$ cat src/rtl/serial_adder_ctrl.sv
// Bit-serial adder: one full_adder cell, LSB-first, WIDTH cycles per add.
// Optional subtract mode via macro SERIAL_ADDER_SUB_EN (adds input port sub).

module full_adder (
  input  logic a,
  input  logic b,
  input  logic ci,
  output logic s,
  output logic co
);
  assign s  = a ^ b ^ ci;
  assign co = (a & b) | (ci & (a ^ b));
endmodule

module serial_adder_ctrl #(
  parameter int WIDTH = 8
) (
  input  logic             clk,
  input  logic             rst_n,
  input  logic             start,
  input  logic [WIDTH-1:0] a,
  input  logic [WIDTH-1:0] b,
  input  logic             cin,
`ifdef SERIAL_ADDER_SUB_EN
  input  logic             sub,
`endif
  output logic             busy,
  output logic             done,
  output logic [WIDTH-1:0] sum,
  output logic             cout
);

  localparam int CNT_W = (WIDTH > 1) ? $clog2(WIDTH) : 1;
  localparam logic [CNT_W-1:0] CNT_LAST = CNT_W'(WIDTH - 1);

  typedef enum logic {
    IDLE = 1'b0,
    RUN  = 1'b1
  } state_t;

  state_t             state_q, state_d;
  logic [WIDTH-1:0]   a_sr_q, a_sr_d;
  logic [WIDTH-1:0]   b_sr_q, b_sr_d;
  logic [WIDTH-1:0]   s_sr_q, s_sr_d;
  logic [WIDTH-1:0]   sum_q, sum_d;
  logic [CNT_W-1:0]   cnt_q, cnt_d;
  logic               carry_q, carry_d;
  logic               cout_q, cout_d;
  logic               done_q, done_d;

  logic               accept;
  logic               last_bit;
  logic               fa_s;
  logic               fa_co;
  logic [WIDTH-1:0]   b_load;
  logic               carry_load;

  full_adder u_fa (
    .a  (a_sr_q[0]),
    .b  (b_sr_q[0]),
    .ci (carry_q),
    .s  (fa_s),
    .co (fa_co)
  );

  assign accept   = (state_q == IDLE) && start;
  assign last_bit = (state_q == RUN) && (cnt_q == CNT_LAST);

  // Subtraction is a + ~b + 1, so only the load values change.
`ifdef SERIAL_ADDER_SUB_EN
  assign b_load     = sub ? ~b : b;
  assign carry_load = sub ? 1'b1 : cin;
`else
  assign b_load     = b;
  assign carry_load = cin;
`endif

  always_ff @(posedge clk) begin
    if (!rst_n) begin
      state_q <= IDLE;
    end else begin
      state_q <= state_d;
    end
  end

  always_comb begin
    state_d = state_q;
    case (state_q)
      IDLE:    if (start)    state_d = RUN;
      RUN:     if (last_bit) state_d = IDLE;
      default:               state_d = IDLE;
    endcase
  end

  always_comb begin
    busy = (state_q == RUN);
    done = done_q;
    sum  = sum_q;
    cout = cout_q;
  end

  always_comb begin
    a_sr_d  = a_sr_q;
    b_sr_d  = b_sr_q;
    s_sr_d  = s_sr_q;
    carry_d = carry_q;
    cnt_d   = cnt_q;
    sum_d   = sum_q;
    cout_d  = cout_q;
    done_d  = 1'b0;
    if (accept) begin
      a_sr_d  = a;
      b_sr_d  = b_load;
      s_sr_d  = '0;
      carry_d = carry_load;
      cnt_d   = '0;
    end else if (state_q == RUN) begin
      a_sr_d  = {1'b0, a_sr_q[WIDTH-1:1]};
      b_sr_d  = {1'b0, b_sr_q[WIDTH-1:1]};
      s_sr_d  = {fa_s, s_sr_q[WIDTH-1:1]};
      carry_d = fa_co;
      cnt_d   = cnt_q + 1'b1;
      // The final sum bit is still in flight, so publish the shifted value.
      if (last_bit) begin
        sum_d  = {fa_s, s_sr_q[WIDTH-1:1]};
        cout_d = fa_co;
        done_d = 1'b1;
        cnt_d  = '0;
      end
    end
  end

  always_ff @(posedge clk) begin
    if (!rst_n) begin
      a_sr_q  <= '0;
      b_sr_q  <= '0;
      s_sr_q  <= '0;
      carry_q <= 1'b0;
      cnt_q   <= '0;
      sum_q   <= '0;
      cout_q  <= 1'b0;
      done_q  <= 1'b0;
    end else begin
      a_sr_q  <= a_sr_d;
      b_sr_q  <= b_sr_d;
      s_sr_q  <= s_sr_d;
      carry_q <= carry_d;
      cnt_q   <= cnt_d;
      sum_q   <= sum_d;
      cout_q  <= cout_d;
      done_q  <= done_d;
    end
  end

endmodule

$ cat config.mk
export PLATFORM = asap7
export DESIGN_NAME = serial_adder_ctrl
export DESIGN_NICKNAME = d
export VERILOG_FILES = /design/src/rtl/serial_adder_ctrl.sv
export SDC_FILE = /design/constraint.sdc
export NUM_CORES = 1
export LEC_CHECK = 0
export BUFFER_PORTS_ARGS = -buffer_cell BUFx2_ASAP7_75t_R
export CORE_MARGIN = 0.75
export CORE_UTILIZATION = 45
export CORNER = BC
export DETAILED_ROUTE_END_ITERATION = 6
export GPL_ROUTABILITY_DRIVEN = 1
export PLACE_DENSITY = 0.72
export SLEW_MARGIN = 30
export SYNTH_ARGS = -nofsm -noshare
export SYNTH_HDL_FRONTEND = slang
export SYNTH_SLANG_ARGS = --single-unit
$ cat constraint.sdc
# times in ps, capacitances in fF
create_clock -name clk -period 121 [get_ports clk]
set_input_delay 0 -clock clk [delete_from_list [all_inputs] [get_ports clk]]
set_output_delay 0 -clock clk [all_outputs]
set_load 0.5 [all_outputs]
# Word-level counts from Yosys, hierarchy flattened
# Cells that the tools add are included.
# totals
regBits,39
# op_classes
n_bitwise,8
addsub,1
n_mux,11
n_eq_ne,1
n_reduce_logical,6
# ops
cell,count
$mux 8,4
$mux 1,5
$add 3x1->3 const B,1
$eq 3x3->1 const B,1
$mux 3,1
$not 1->1,3
$reduce_and 3->1,1
$reduce_or 3->1,1
$and 1x1->1,2
$logic_and 1x1->1,2
$pmux 1 s2,1
$reduce_bool 2->1,1
$reduce_or 2->1,1
$xor 1x1->1,2
$or 1x1->1,1

# Longest topological paths before layout
# Gate-level depths: netlist of run 1.
# logic_depth
depth_word,5
ltp_mapped,5

# Hierarchy
# A second synthesis of run 1 with hierarchy kept.
# unflattened
cells_unflattened,159
hier_area_um2,23.678
# modules_own_cells
mod,cells_each,area_each_um2,seq_area_each_um2,n_inst
serial_adder_ctrl,156,23.328,11.081,1
full_adder,3,0.350,0.000,1

# Worst setup path after synthesis of run 1
# OpenSTA, ideal clock, no wires.
# synth_path
path_type,register -> register
startpoint,register state_q (netlist: busy)
endpoint,register s_sr_q[5]
setup_slack_ps,-16.7
synth_period_minus_slack_ps,137.7
path_buffers,2
path_stages_with_launch,5
arrival_ps,122.5
cell_sequence,DFFHQNx1 BUFx2 BUFx2 NAND2x1 OA211x2
# synth_via
elab_chain_cells,3
# synth_lines
item,line,source
start: declaration,41,"state_t state_q, state_d;"
start signal: assignment,82,state_q <= state_d;
$not 1->1,66,assign accept = (state_q == IDLE) && start;
$logic_and 1x1->1,66,
$reduce_or 2->1 (no line),n/a,
end signal: assignment,146,s_sr_q <= s_sr_d;
end: declaration,44,"logic [WIDTH-1:0] s_sr_q, s_sr_d;"
# Parallel ways exist; a longest one is shown, timed or not.
# A chain may end at the register's enable or synchronous reset.

# Final worst setup path of run 1
# layout_path
startpoint,register state_q (netlist: busy)
endpoint,register sum_q[5] (netlist: sum[5])
# layout_via
elab_chain_cells,4
elab_cells_between_ends,5
classes_between,bitwise: 2; reduce/logical: 3
# layout_lines
item,line,source
$not 1->1,66,
$logic_and 1x1->1,66,
$not 1->1 (no line),n/a,
$reduce_and 3->1 (no line) *,n/a,
end signal: assignment,149,sum_q <= sum_d;
end: declaration,45,"logic [WIDTH-1:0] sum_q, sum_d;"
# Every way passes the cells marked *; elsewhere a longest branch is shown, timed or not.

==> impl_metrics.yaml, run 1 <==
outcome:
  violations: "setup timing"
  status: "complete, but fails checks"
final_layout:
  final_util: 0.618
  num_antenna_cells: 0
  drive_above_1_share: 0.500
  nets: 252
  instances_no_fill: 284
  area_delta_synth_final_pct: 32.9
placed_design:
  portBuffers: 30
  dpl.cell_count: 244
  hpwl_um: 268
  place_congestion: 0.525
die:
  dieHeight_um: 8.74
  core-area_um2: 50.8
  io_pins: 31
  row_count: 26
  die_width_um: 8.74
  start_util: 0.465
  fp.dieArea_um2: 76.5
hold_path:
  whs_endpoint: "carry_q$_SDFFE_PN0P_"
  holdCritPathClass: "input port to register"
  hold_start: "cin"
  hold_path_depth: 5
yosys:
  netlist_area_um2: 23.6
  synth_seq_area_share: 0.469
  synthSimpleGateAreaFrac: 0.136
  synthFlopType: "DFFHQNx1"
  synth_comb_area_leader: "compound AO/OA/AOI/OAI gates"
  async_reset_ff_frac: 0
  synth_warnings: 1
  avgSynthCellArea_um2: 0.149
  netlist_instances: 159
  synth-adder-area-share: 0.00864
  ys_ff_latch: 38
  yosys.area_share.xor_xnor: 0.00679
  syn-num-nets: 180
  synth_cell_type_count: 23
  synth_compound_area_frac: 0.294
pwr:
  irDropWorstVdd_mv: 9.48
  p_leak_nw: 18.0
  p_per_area_nw_per_um2: 31500
clock_network:
  htree_levels: 2
  clkSlewWorstSetupHoldPaths_ps: 25
  cts_tree: "built"
  clock_sinks: 38
  clockBufferDepth: 2
  cts_root_buffer: "BUFx2"
  cts_made_buffers: 5
  clk_latency_ps: 38
timing:
  maxSlewHeadroom: 0.864
  setup_ws_ps: -26.1
  fmax_mhz: 6800
  setup_tns_ps: -613
  rsz0062_at_grt: "yes"
  finalCritPeriodShare: 1.22
  fin_skew_ps: 3.09
  tightestPinTransition_ps: 43.5
  drv_slew: 0
  fin_crit_ps: 147
  setup_viol: 37
  finalHoldViolCount: 0
worst_setup_path:
  startpoint_type: "register"
  crit_type: "register to register"
  r2r_slack_ps: -26
  rr_worst_depth: 4
  reg2reg_from: "busy$_SDFF_PN0_"
  cp_max_fo: 10
  worstPathArrival_ps: 172
  critPathCaptureType: "register"
  cp.required_ps: 146
  rr_endpoint: "sum[5]$_SDFFE_PN0P_"
global_routing:
  grt_pass1_vias: 1635
  grt_max_degree: 22
  grt-ovfl-total: 0
  grt.total_usage: 0.0677
  grt_pass1_wl_um: 671
detailed_routing:
  dr.max_layer_used: "M5"
  routedWlPerCell_um: 1.41
  m2_length_um: 157
  wirelength_um: 401
  remaining_drc_errors: 0
  m4_length_um: 25
  ant_nets: 0
  first_iter_violations: 38
  dr.pass1.iters: 3
  viasPerCell: 5.90
  dr_wl_m3_um: 198
  via_count: 1676
run:
  max_cap_viol_count: 0
-- state kept, by name, summed over array words and instances, names as in the netlist, 3 cells and up --
register,count
a_sr_q,8
b_sr_q,8
sum,8
s_sr_q,7
cnt_q,3
-- per-stage QoR --
step / setup slack (ps) / hold WS [ps] / area (um^2) / power [mW]
finish: -26.1 / 1.13 / 31.4 / 0.990
global route: -29.8 / 0.691 / 31.4 / 1.02
CTS: -22.0 / 0.445 / 31.1 / 0.993
detailed placement: -19.4 / 22.2 / 27.7 / 0.682
global placement: -15.6 / 22.2 / 27.7 / 0.680
floorplan: -14.4 / 13.9 / 23.7 / 0.648
-- timing repair --
| item | in CTS | in global routing |
|---|---|---|
| hold buffers | 25 | 0 |
| cloned | 0 | 1 |
| endpoints found under the hold margin | 19 | 0 |
| pin swaps | 5 | 4 |
| setup endpoints to repair | 37 | 37 |
| setup buffers | 6 | 2 |
| resized for setup | 9 | 3 |
-- kinds of logic (layout without fill, tap and decap cells) --
kind of cell / count (synthesis) / in the layout
fa+ha+maj: 1 / 1
xor+xnor: 1 / 1
simple gates: 36 / 36
flops: 38 / 38
buf+inv: 32 / 104
compound gates: 51 / 52
-- cells in the mapped netlist, types with 2 or more instances --
cell type | instances | area [um^2]
DFFHQNx1 | 38 | 11.1
INVx1 | 19 | 0.831
NOR2x1 | 4 | 0.350
OA211x2 | 22 | 2.57
BUFx6f | 2 | 0.292
OAI22x1 | 9 | 1.31
BUFx2 | 7 | 0.510
AND2x2 | 2 | 0.175
AOI211x1 | 14 | 2.45
OR3x1 | 2 | 0.175
AND3x1 | 4 | 0.350
BUFx4f | 2 | 0.233
AO21x1 | 2 | 0.175
OA21x2 | 2 | 0.204
NAND2x1 | 22 | 1.92
-- worst max path at each step --
stage / from / end / slack [ps] / cells after the start
floorplan: b_sr_q[0]$_SDFFE_PN0P_ / s_sr_q[7]$_SDFFE_PP0P_ / -14 / 4
global placement: busy$_SDFF_PN0_ / sum[7]$_SDFFE_PN0P_ / -16 / 4
detailed placement: b_sr_q[0]$_SDFFE_PN0P_ / s_sr_q[7]$_SDFFE_PP0P_ / -19 / 4
CTS: busy$_SDFF_PN0_ / sum[5]$_SDFFE_PN0P_ / -22 / 4
global route: busy$_SDFF_PN0_ / sum[5]$_SDFFE_PN0P_ / -30 / 4
finish: busy$_SDFF_PN0_ / sum[5]$_SDFFE_PN0P_ / -26 / 4
-- layout make-up --
cell class / instances / area, um^2
timing repair buffer: 76 / 6.39
clock buffer: 8 / 0.787
multi-input combinational: 90 / 10.7
inverter: 20 / 0.904
fill: 257 / 19.4
sequential: 38 / 11.1
tap: 52 / 1.52
-- cell usage in the layout, fill, tap and decap left out --
cell type  netlist  final
BUFx2            7     60
DFFHQNx1        38     37
OA211x2         22     22
NAND2x1         22     21
INVx1           19     18
BUFx3            1     15
AOI211x1        14     14
OAI22x1          9      9
BUFx6f           2      6
NOR2x1           4      4
AND3x1           4      4
INVx2            1      2
AND2x2           2      2
OA21x2           2      2
AO21x1           2      2
AOI21x1          1      2
OR3x1            2      2
NAND2x2          1      2
OR4x1            1      1
OAI21x1          1      1
XOR2x2           1      1
FAx1             1      1
DFFHQNx2         0      1
BUFx12           0      1
BUFx4f           2      1
BUFx12f          0      1
-- per-layer routing --
layer | up-vias | GRT usage
M1 | 692 | -
M2 | 880 | 0.149
M3 | 82 | 0.131
M4 | 22 | 0.0204
M5 | 0 | 0.0299
M6 | 0 | 0
M7 | - | 0
-- power by group --
group          switching [mW]  total (mW)  internal (mW)
sequential             0.0189       0.519          0.500
clock                   0.151       0.293          0.142
combinational          0.0793       0.179         0.0992
total                   0.249       0.990          0.740
-- critical path, stage by stage (launching register included) --
cell and delay (ps):
DFFHQNx2 53, OR3x1 27, OR3x1 23, BUFx6f 17
OAI22x1 11
Note: power is estimated with default switching activity, not from simulation.
==> run 2, diff against run 1 <==
- ABC_AREA: default -> 1
- PLACE_DENSITY: 0.72 -> 0.71
==> run 2 against run 1 <==
First-iteration DRC count down 76%. Die area is 17% higher. Synthesized cell count grew 41%. Maximum frequency rose by 5.2%. Routed wire length is 28% higher. The run still ends with setup timing unresolved. Combinational power grew 34%.
==> impl_metrics.yaml, run 2 <==
outcome:
  status: "complete, but fails checks"
  violations: "setup timing"
detailed_routing:
  viasPerCell: 5.38
  routedWlPerCell_um: 1.29
  remaining_drc_errors: 0
  first_iter_violations: 9
  via_count: 2152
  ant_nets: 0
  m2_length_um: 197
  m4_length_um: 32
  dr_wl_m3_um: 270
  wirelength_um: 514
  dr.pass1.iters: 2
clock_network:
  cts_tree: "built"
  clk_latency_ps: 38
  clockBufferDepth: 2
  htree_levels: 2
  clkSlewWorstSetupHoldPaths_ps: 28
  cts_made_buffers: 5
  clock_sinks: 38
  cts_root_buffer: "BUFx2"
pwr:
  p_per_area_nw_per_um2: 24100
  p_leak_nw: 27.6
  irDropWorstVdd_mv: 6.66
timing:
  maxSlewHeadroom: 0.864
  fin_crit_ps: 140
  holdWs_ps: 7.34
  setup_ws_ps: -18.9
  fin_skew_ps: 2.96
  rsz0062_at_grt: "yes"
  finalCritPeriodShare: 1.16
  drv_slew: 0
  fmax_mhz: 7150
  tightestPinTransition_ps: 43.5
  finalHoldViolCount: 0
  setup_viol: 38
global_routing:
  grt_pass1_wl_um: 866
  grt-ovfl-total: 0
  grt.total_usage: 0.0754
  grt_max_degree: 13
  grt_pass1_vias: 2118
placed_design:
  place_congestion: 0.518
  portBuffers: 30
  placed_area_um2: 34.2
  hpwl_um: 321
worst_setup_path:
  cp.required_ps: 155
  startpoint_type: "register"
  crit_type: "register to register"
  critPathCaptureType: "register"
  worstPathArrival_ps: 174
  cp_max_fo: 2
yosys:
  synth_most_common_cell: "AOI21x1"
  netlist_area_um2: 28.5
  ys_top_cells_by_area: "DFFHQNx1, AOI21x1, NOR2x1, NAND2x1, INVx1"
  avgSynthCellArea_um2: 0.127
  synth_area_leader_cell: "DFFHQNx1"
  ys_top_cells_by_count: "AOI21x1, INVx1, DFFHQNx1"
  synth_seq_area_share: 0.389
  syn-num-nets: 245
  netlist_instances: 224
  synth_warnings: 1
  ys_ff_latch: 38
  synthFlopType: "DFFHQNx1"
  async_reset_ff_frac: 0
  synth_top_cell_area_share: 0.389
  synth_cell_type_count: 20
final_layout:
  final.fill_count: 270
  nets: 362
  multi_input_area_um2: 16.4
  final_cell_mix: "BUFx2, AOI21x1, DFFHQNx1, INVx1, NOR2x2"
  final_common_cell: "BUFx2"
  regArea_um2: 11.1
  num_antenna_cells: 0
  drive_above_1_share: 0.520
  area_delta_synth_final_pct: 52.1
  fin_area_um2: 43.4
die:
  die_width_um: 9.46
  row_count: 29
  core-area_um2: 62.2
  dieHeight_um: 9.46
  io_pins: 31
  start_util: 0.459
  fp.dieArea_um2: 89.5
run:
  max_cap_viol_count: 0
hold_path:
  holdCritPathClass: "input port to register"
==> run 2: path summary, 6_finish.rpt <==
check                  startpoint                      to  slack, ps  cells after the start
max          carry_q$_SDFFE_PN0P_  s_sr_q[7]$_SDFFE_PP0P_        -19                      5
min                          b[7]  b_sr_q[7]$_SDFFE_PN0P_          7                      6
max reg2reg  carry_q$_SDFFE_PN0P_  s_sr_q[7]$_SDFFE_PP0P_        -19                      5
min reg2reg   sum[2]$_SDFFE_PN0P_     sum[2]$_SDFFE_PN0P_         44                      3
==> run 2: worst max-delay path, cell delays in order, from the launching register on <==
cell and delay [ps]:
DFFHQNx1 41, INVx2 10, FAx1 43, NOR2x1 13, AO21x1 13, AND2x2 14
==> run 2: kinds of logic (layout without fill, tap and decap cells) <==
family / after synthesis / after routing / share of synthesized area
compound gates: 62 / 62 / 0.249
fa+ha+maj: 1 / 1 / 0.00716
buf+inv: 54 / 172 / 0.114
flops: 38 / 38 / 0.389
simple gates: 69 / 69 / 0.241
==> run 2: layer usage <==
layer  share of wire  global-route usage  vias up
M7                 0                   0        -
M2              0.38               0.161     1147
M4             0.062              0.0241       20
M3              0.53               0.159       70
M6                 0                   0        0
M1                 -                   -      915
M5             0.027              0.0218        0
==> run 2: area by class of cell <==
class                      count  area share
inverter                      44      0.0501
timing repair inverter         1     0.00134
sequential                    38       0.255
clock buffer                   8      0.0181
multi-input combinational    132       0.379
timing repair buffer         119       0.257
tap                           58      0.0390
==> run 2: repair_timing <==
action / 4_1_cts / 5_1_grt
endpoints found under the hold margin: 28 / 0
pin swaps: 26 / 11
gates cloned: 0 / 1
hold buffers: 54 / 0
setup buffers: 5 / 6
endpoints found under the setup margin: 38 / 38
gates resized for setup: 46 / 16
==> run 2: where the power goes <==
group | leakage [nW] | switching (mW) | total [mW] | internal [mW]
logic | 20.8 | 0.114 | 0.240 | 0.126
registers | 6.23 | 0.0149 | 0.504 | 0.489
clock network | 0.576 | 0.159 | 0.301 | 0.142
total | 27.6 | 0.288 | 1.04 | 0.757
==> run 2: stage by stage <==
stage	TNS [ps]	power, mW	instances	util	worst slack [ps]
floorplan	-232	0.627	224	-	-19.0
global placement	-573	0.672	328	0.550	-20.2
detailed placement	-598	0.672	328	0.550	-23.2
CTS	-410	1.04	395	0.674	-19.1
global route	-625	1.07	400	0.698	-24.3
finish	-491	1.04	400	0.698	-18.9
==> run 3, diff against run 2 <==
- CAP_MARGIN: default -> 20
- CORE_UTILIZATION: 45 -> 30
- GPL_TIMING_DRIVEN: default -> 0
- PLACE_DENSITY: 0.71 -> 0.53
==> run 3 against run 2 <==
The run still ends with setup timing unresolved. Setup slack worse by 6.0 ps. Sequential share of layout area is 0.50 points lower. Register-to-register slack lost 6 ps. Maximum frequency is 4.1% lower. Cell area up 2.0%. Combinational power up 5%. Critical path depth grew 1. Critical endpoint unchanged.
==> impl_metrics.yaml, run 3 (same netlist as run 2, synthesis figures left out) <==
clock_network:
  clkSlewWorstSetupHoldPaths_ps: 25
  htree_levels: 2
  clockBufferDepth: 2
  clock_sinks: 38
  cts_made_buffers: 5
  cts_tree: "built"
  clk_latency_ps: 39
  cts_root_buffer: "BUFx2"
detailed_routing:
  first_iter_violations: 13
  viasPerCell: 5.16
  wirelength_um: 558
  routedWlPerCell_um: 1.35
  remaining_drc_errors: 0
  ant_nets: 0
  via_count: 2130
  dr.pass1.iters: 2
timing:
  fin_skew_ps: 3.42
  setup_tns_ps: -499
  fmax_mhz: 6850
  holdWs_ps: 4.75
  finalCritPeriodShare: 1.21
  drv_slew: 0
  maxSlewHeadroom: 0.842
  setup_viol: 38
  rsz0062_at_grt: "yes"
  setup_ws_ps: -24.9
  tightestPinTransition_ps: 50.6
  fin_crit_ps: 146
  finalHoldViolCount: 0
placed_design:
  portBuffers: 30
  place_congestion: 0.520
  hpwl_um: 339
die:
  io_pins: 31
  row_count: 35
  core-area_um2: 91.9
  dieHeight_um: 11.2
  fp.dieArea_um2: 127
  start_util: 0.310
  die_width_um: 11.2
final_layout:
  area_delta_synth_final_pct: 55.2
  num_antenna_cells: 0
  final_util: 0.482
  final_common_cell: "BUFx2"
  nets: 364
  final_cell_mix: "BUFx2, AOI21x1, DFFHQNx1, INVx1"
  multi_input_area_um2: 16.5
  drive_above_1_share: 0.513
  regArea_um2: 11.1
  final.fill_count: 457
worst_setup_path:
  crit_start: "b_sr_q[0]$_SDFFE_PN0P_"
  crit_type: "register to register"
  critPathCapture: "s_sr_q[7]$_SDFFE_PP0P_"
  reg2reg_from: "b_sr_q[0]$_SDFFE_PN0P_"
  startpoint_type: "register"
  critPathCaptureType: "register"
  rr_endpoint: "s_sr_q[7]$_SDFFE_PP0P_"
  cp_max_fo: 2
  worstPathArrival_ps: 178
  r2r_slack_ps: -25
  cp.required_ps: 153
  rr_worst_depth: 6
pwr:
  irDropWorstVdd_mv: 6.56
  finalPower_mw: 1.08
  p_per_area_nw_per_um2: 24500
  p_leak_nw: 28.7
outcome:
  status: "complete, but fails checks"
  violations: "setup timing"
hold_path:
  holdCritPathClass: "input port to register"
global_routing:
  grt_max_degree: 12
  grt.total_usage: 0.0587
  grt_pass1_wl_um: 943
  grt_pass1_vias: 2177
  grt-ovfl-total: 0
run:
  max_cap_viol_count: 0
-- run 3: cell types whose count changed in the layout (fill, tap and decap cells not counted), moves of 2 or more --
cell / delta
NOR2x1: +6
NOR2x2: -6
NAND2x2: +5
BUFx3: -4
NAND2x1: -4
BUFx12f: +2
BUFx4f: -2
INVx2: -2
-- run 3: metal layers --
layer	routed length, um	share of wire	global-route usage	vias to the layer above
M2	245	0.44	0.132	1134
M3	273	0.49	0.122	54
M7	0	0	0	-
M1	-	-	-	920
M6	0	0	0	0
M5	13	0.023	0.0131	0
M4	25	0.045	0.0178	22
-- run 3: metrics by stage --
step	std cells	setup WS [ps]	cell area [um^2]
2_1_floorplan	224	-19.0	28.8
3_3_place_gp	324	-25.2	33.0
3_5_place_dp	324	-25.8	33.0
4_1_cts	406	-25.9	42.1
5_1_grt	413	-32.7	44.3
6_report	413	-24.9	44.3
-- run 3: worst min-delay path by stage --
stage	slack, ps	cells past startpoint	start	endpoint
finish	5	5	rst_n	cnt_q[1]$_SDFFE_PP0P_
global route	4	5	rst_n	cnt_q[1]$_SDFFE_PP0P_
CTS	3	5	rst_n	cnt_q[1]$_SDFFE_PP0P_
detailed placement	17	3	b[6]	b_sr_q[6]$_SDFFE_PN0P_
global placement	17	3	a[2]	a_sr_q[2]$_SDFFE_PN0P_
floorplan	2	2	rst_n	cnt_q[1]$_SDFFE_PP0P_
-- run 3: power breakdown --
part / internal [mW] / total, mW / switching [mW]
Combinational: 0.132 / 0.252 / 0.120
Sequential: 0.489 / 0.501 / 0.0124
Clock: 0.168 / 0.329 / 0.162
Total: 0.789 / 1.08 / 0.294
-- run 3: what timing repair did --
action                     in CTS  in global routing
cloned                          7                  3
resized for setup              51                 24
setup endpoints to repair      38                 38
setup buffers                  15                  6
hold endpoints to repair       34                  0
pin swaps                      11                 18
hold buffers                   54                  0
-- run 3: area by class of cell --
class                      count  share of cell area
timing repair buffer         111               0.226
tap                           70              0.0461
timing repair inverter         2             0.00264
inverter                      44              0.0498
multi-input combinational    133               0.372
buffer                         8              0.0336
clock buffer                   7              0.0188
sequential                    38               0.250
-- run 3: critical path, cell delays in order, from the launching register on --
cell	delay (ps)
DFFHQNx1	42
INVx2	10
FAx1	39
BUFx3	18
NOR2x1	7
AO21x1	11
AND2x2	14
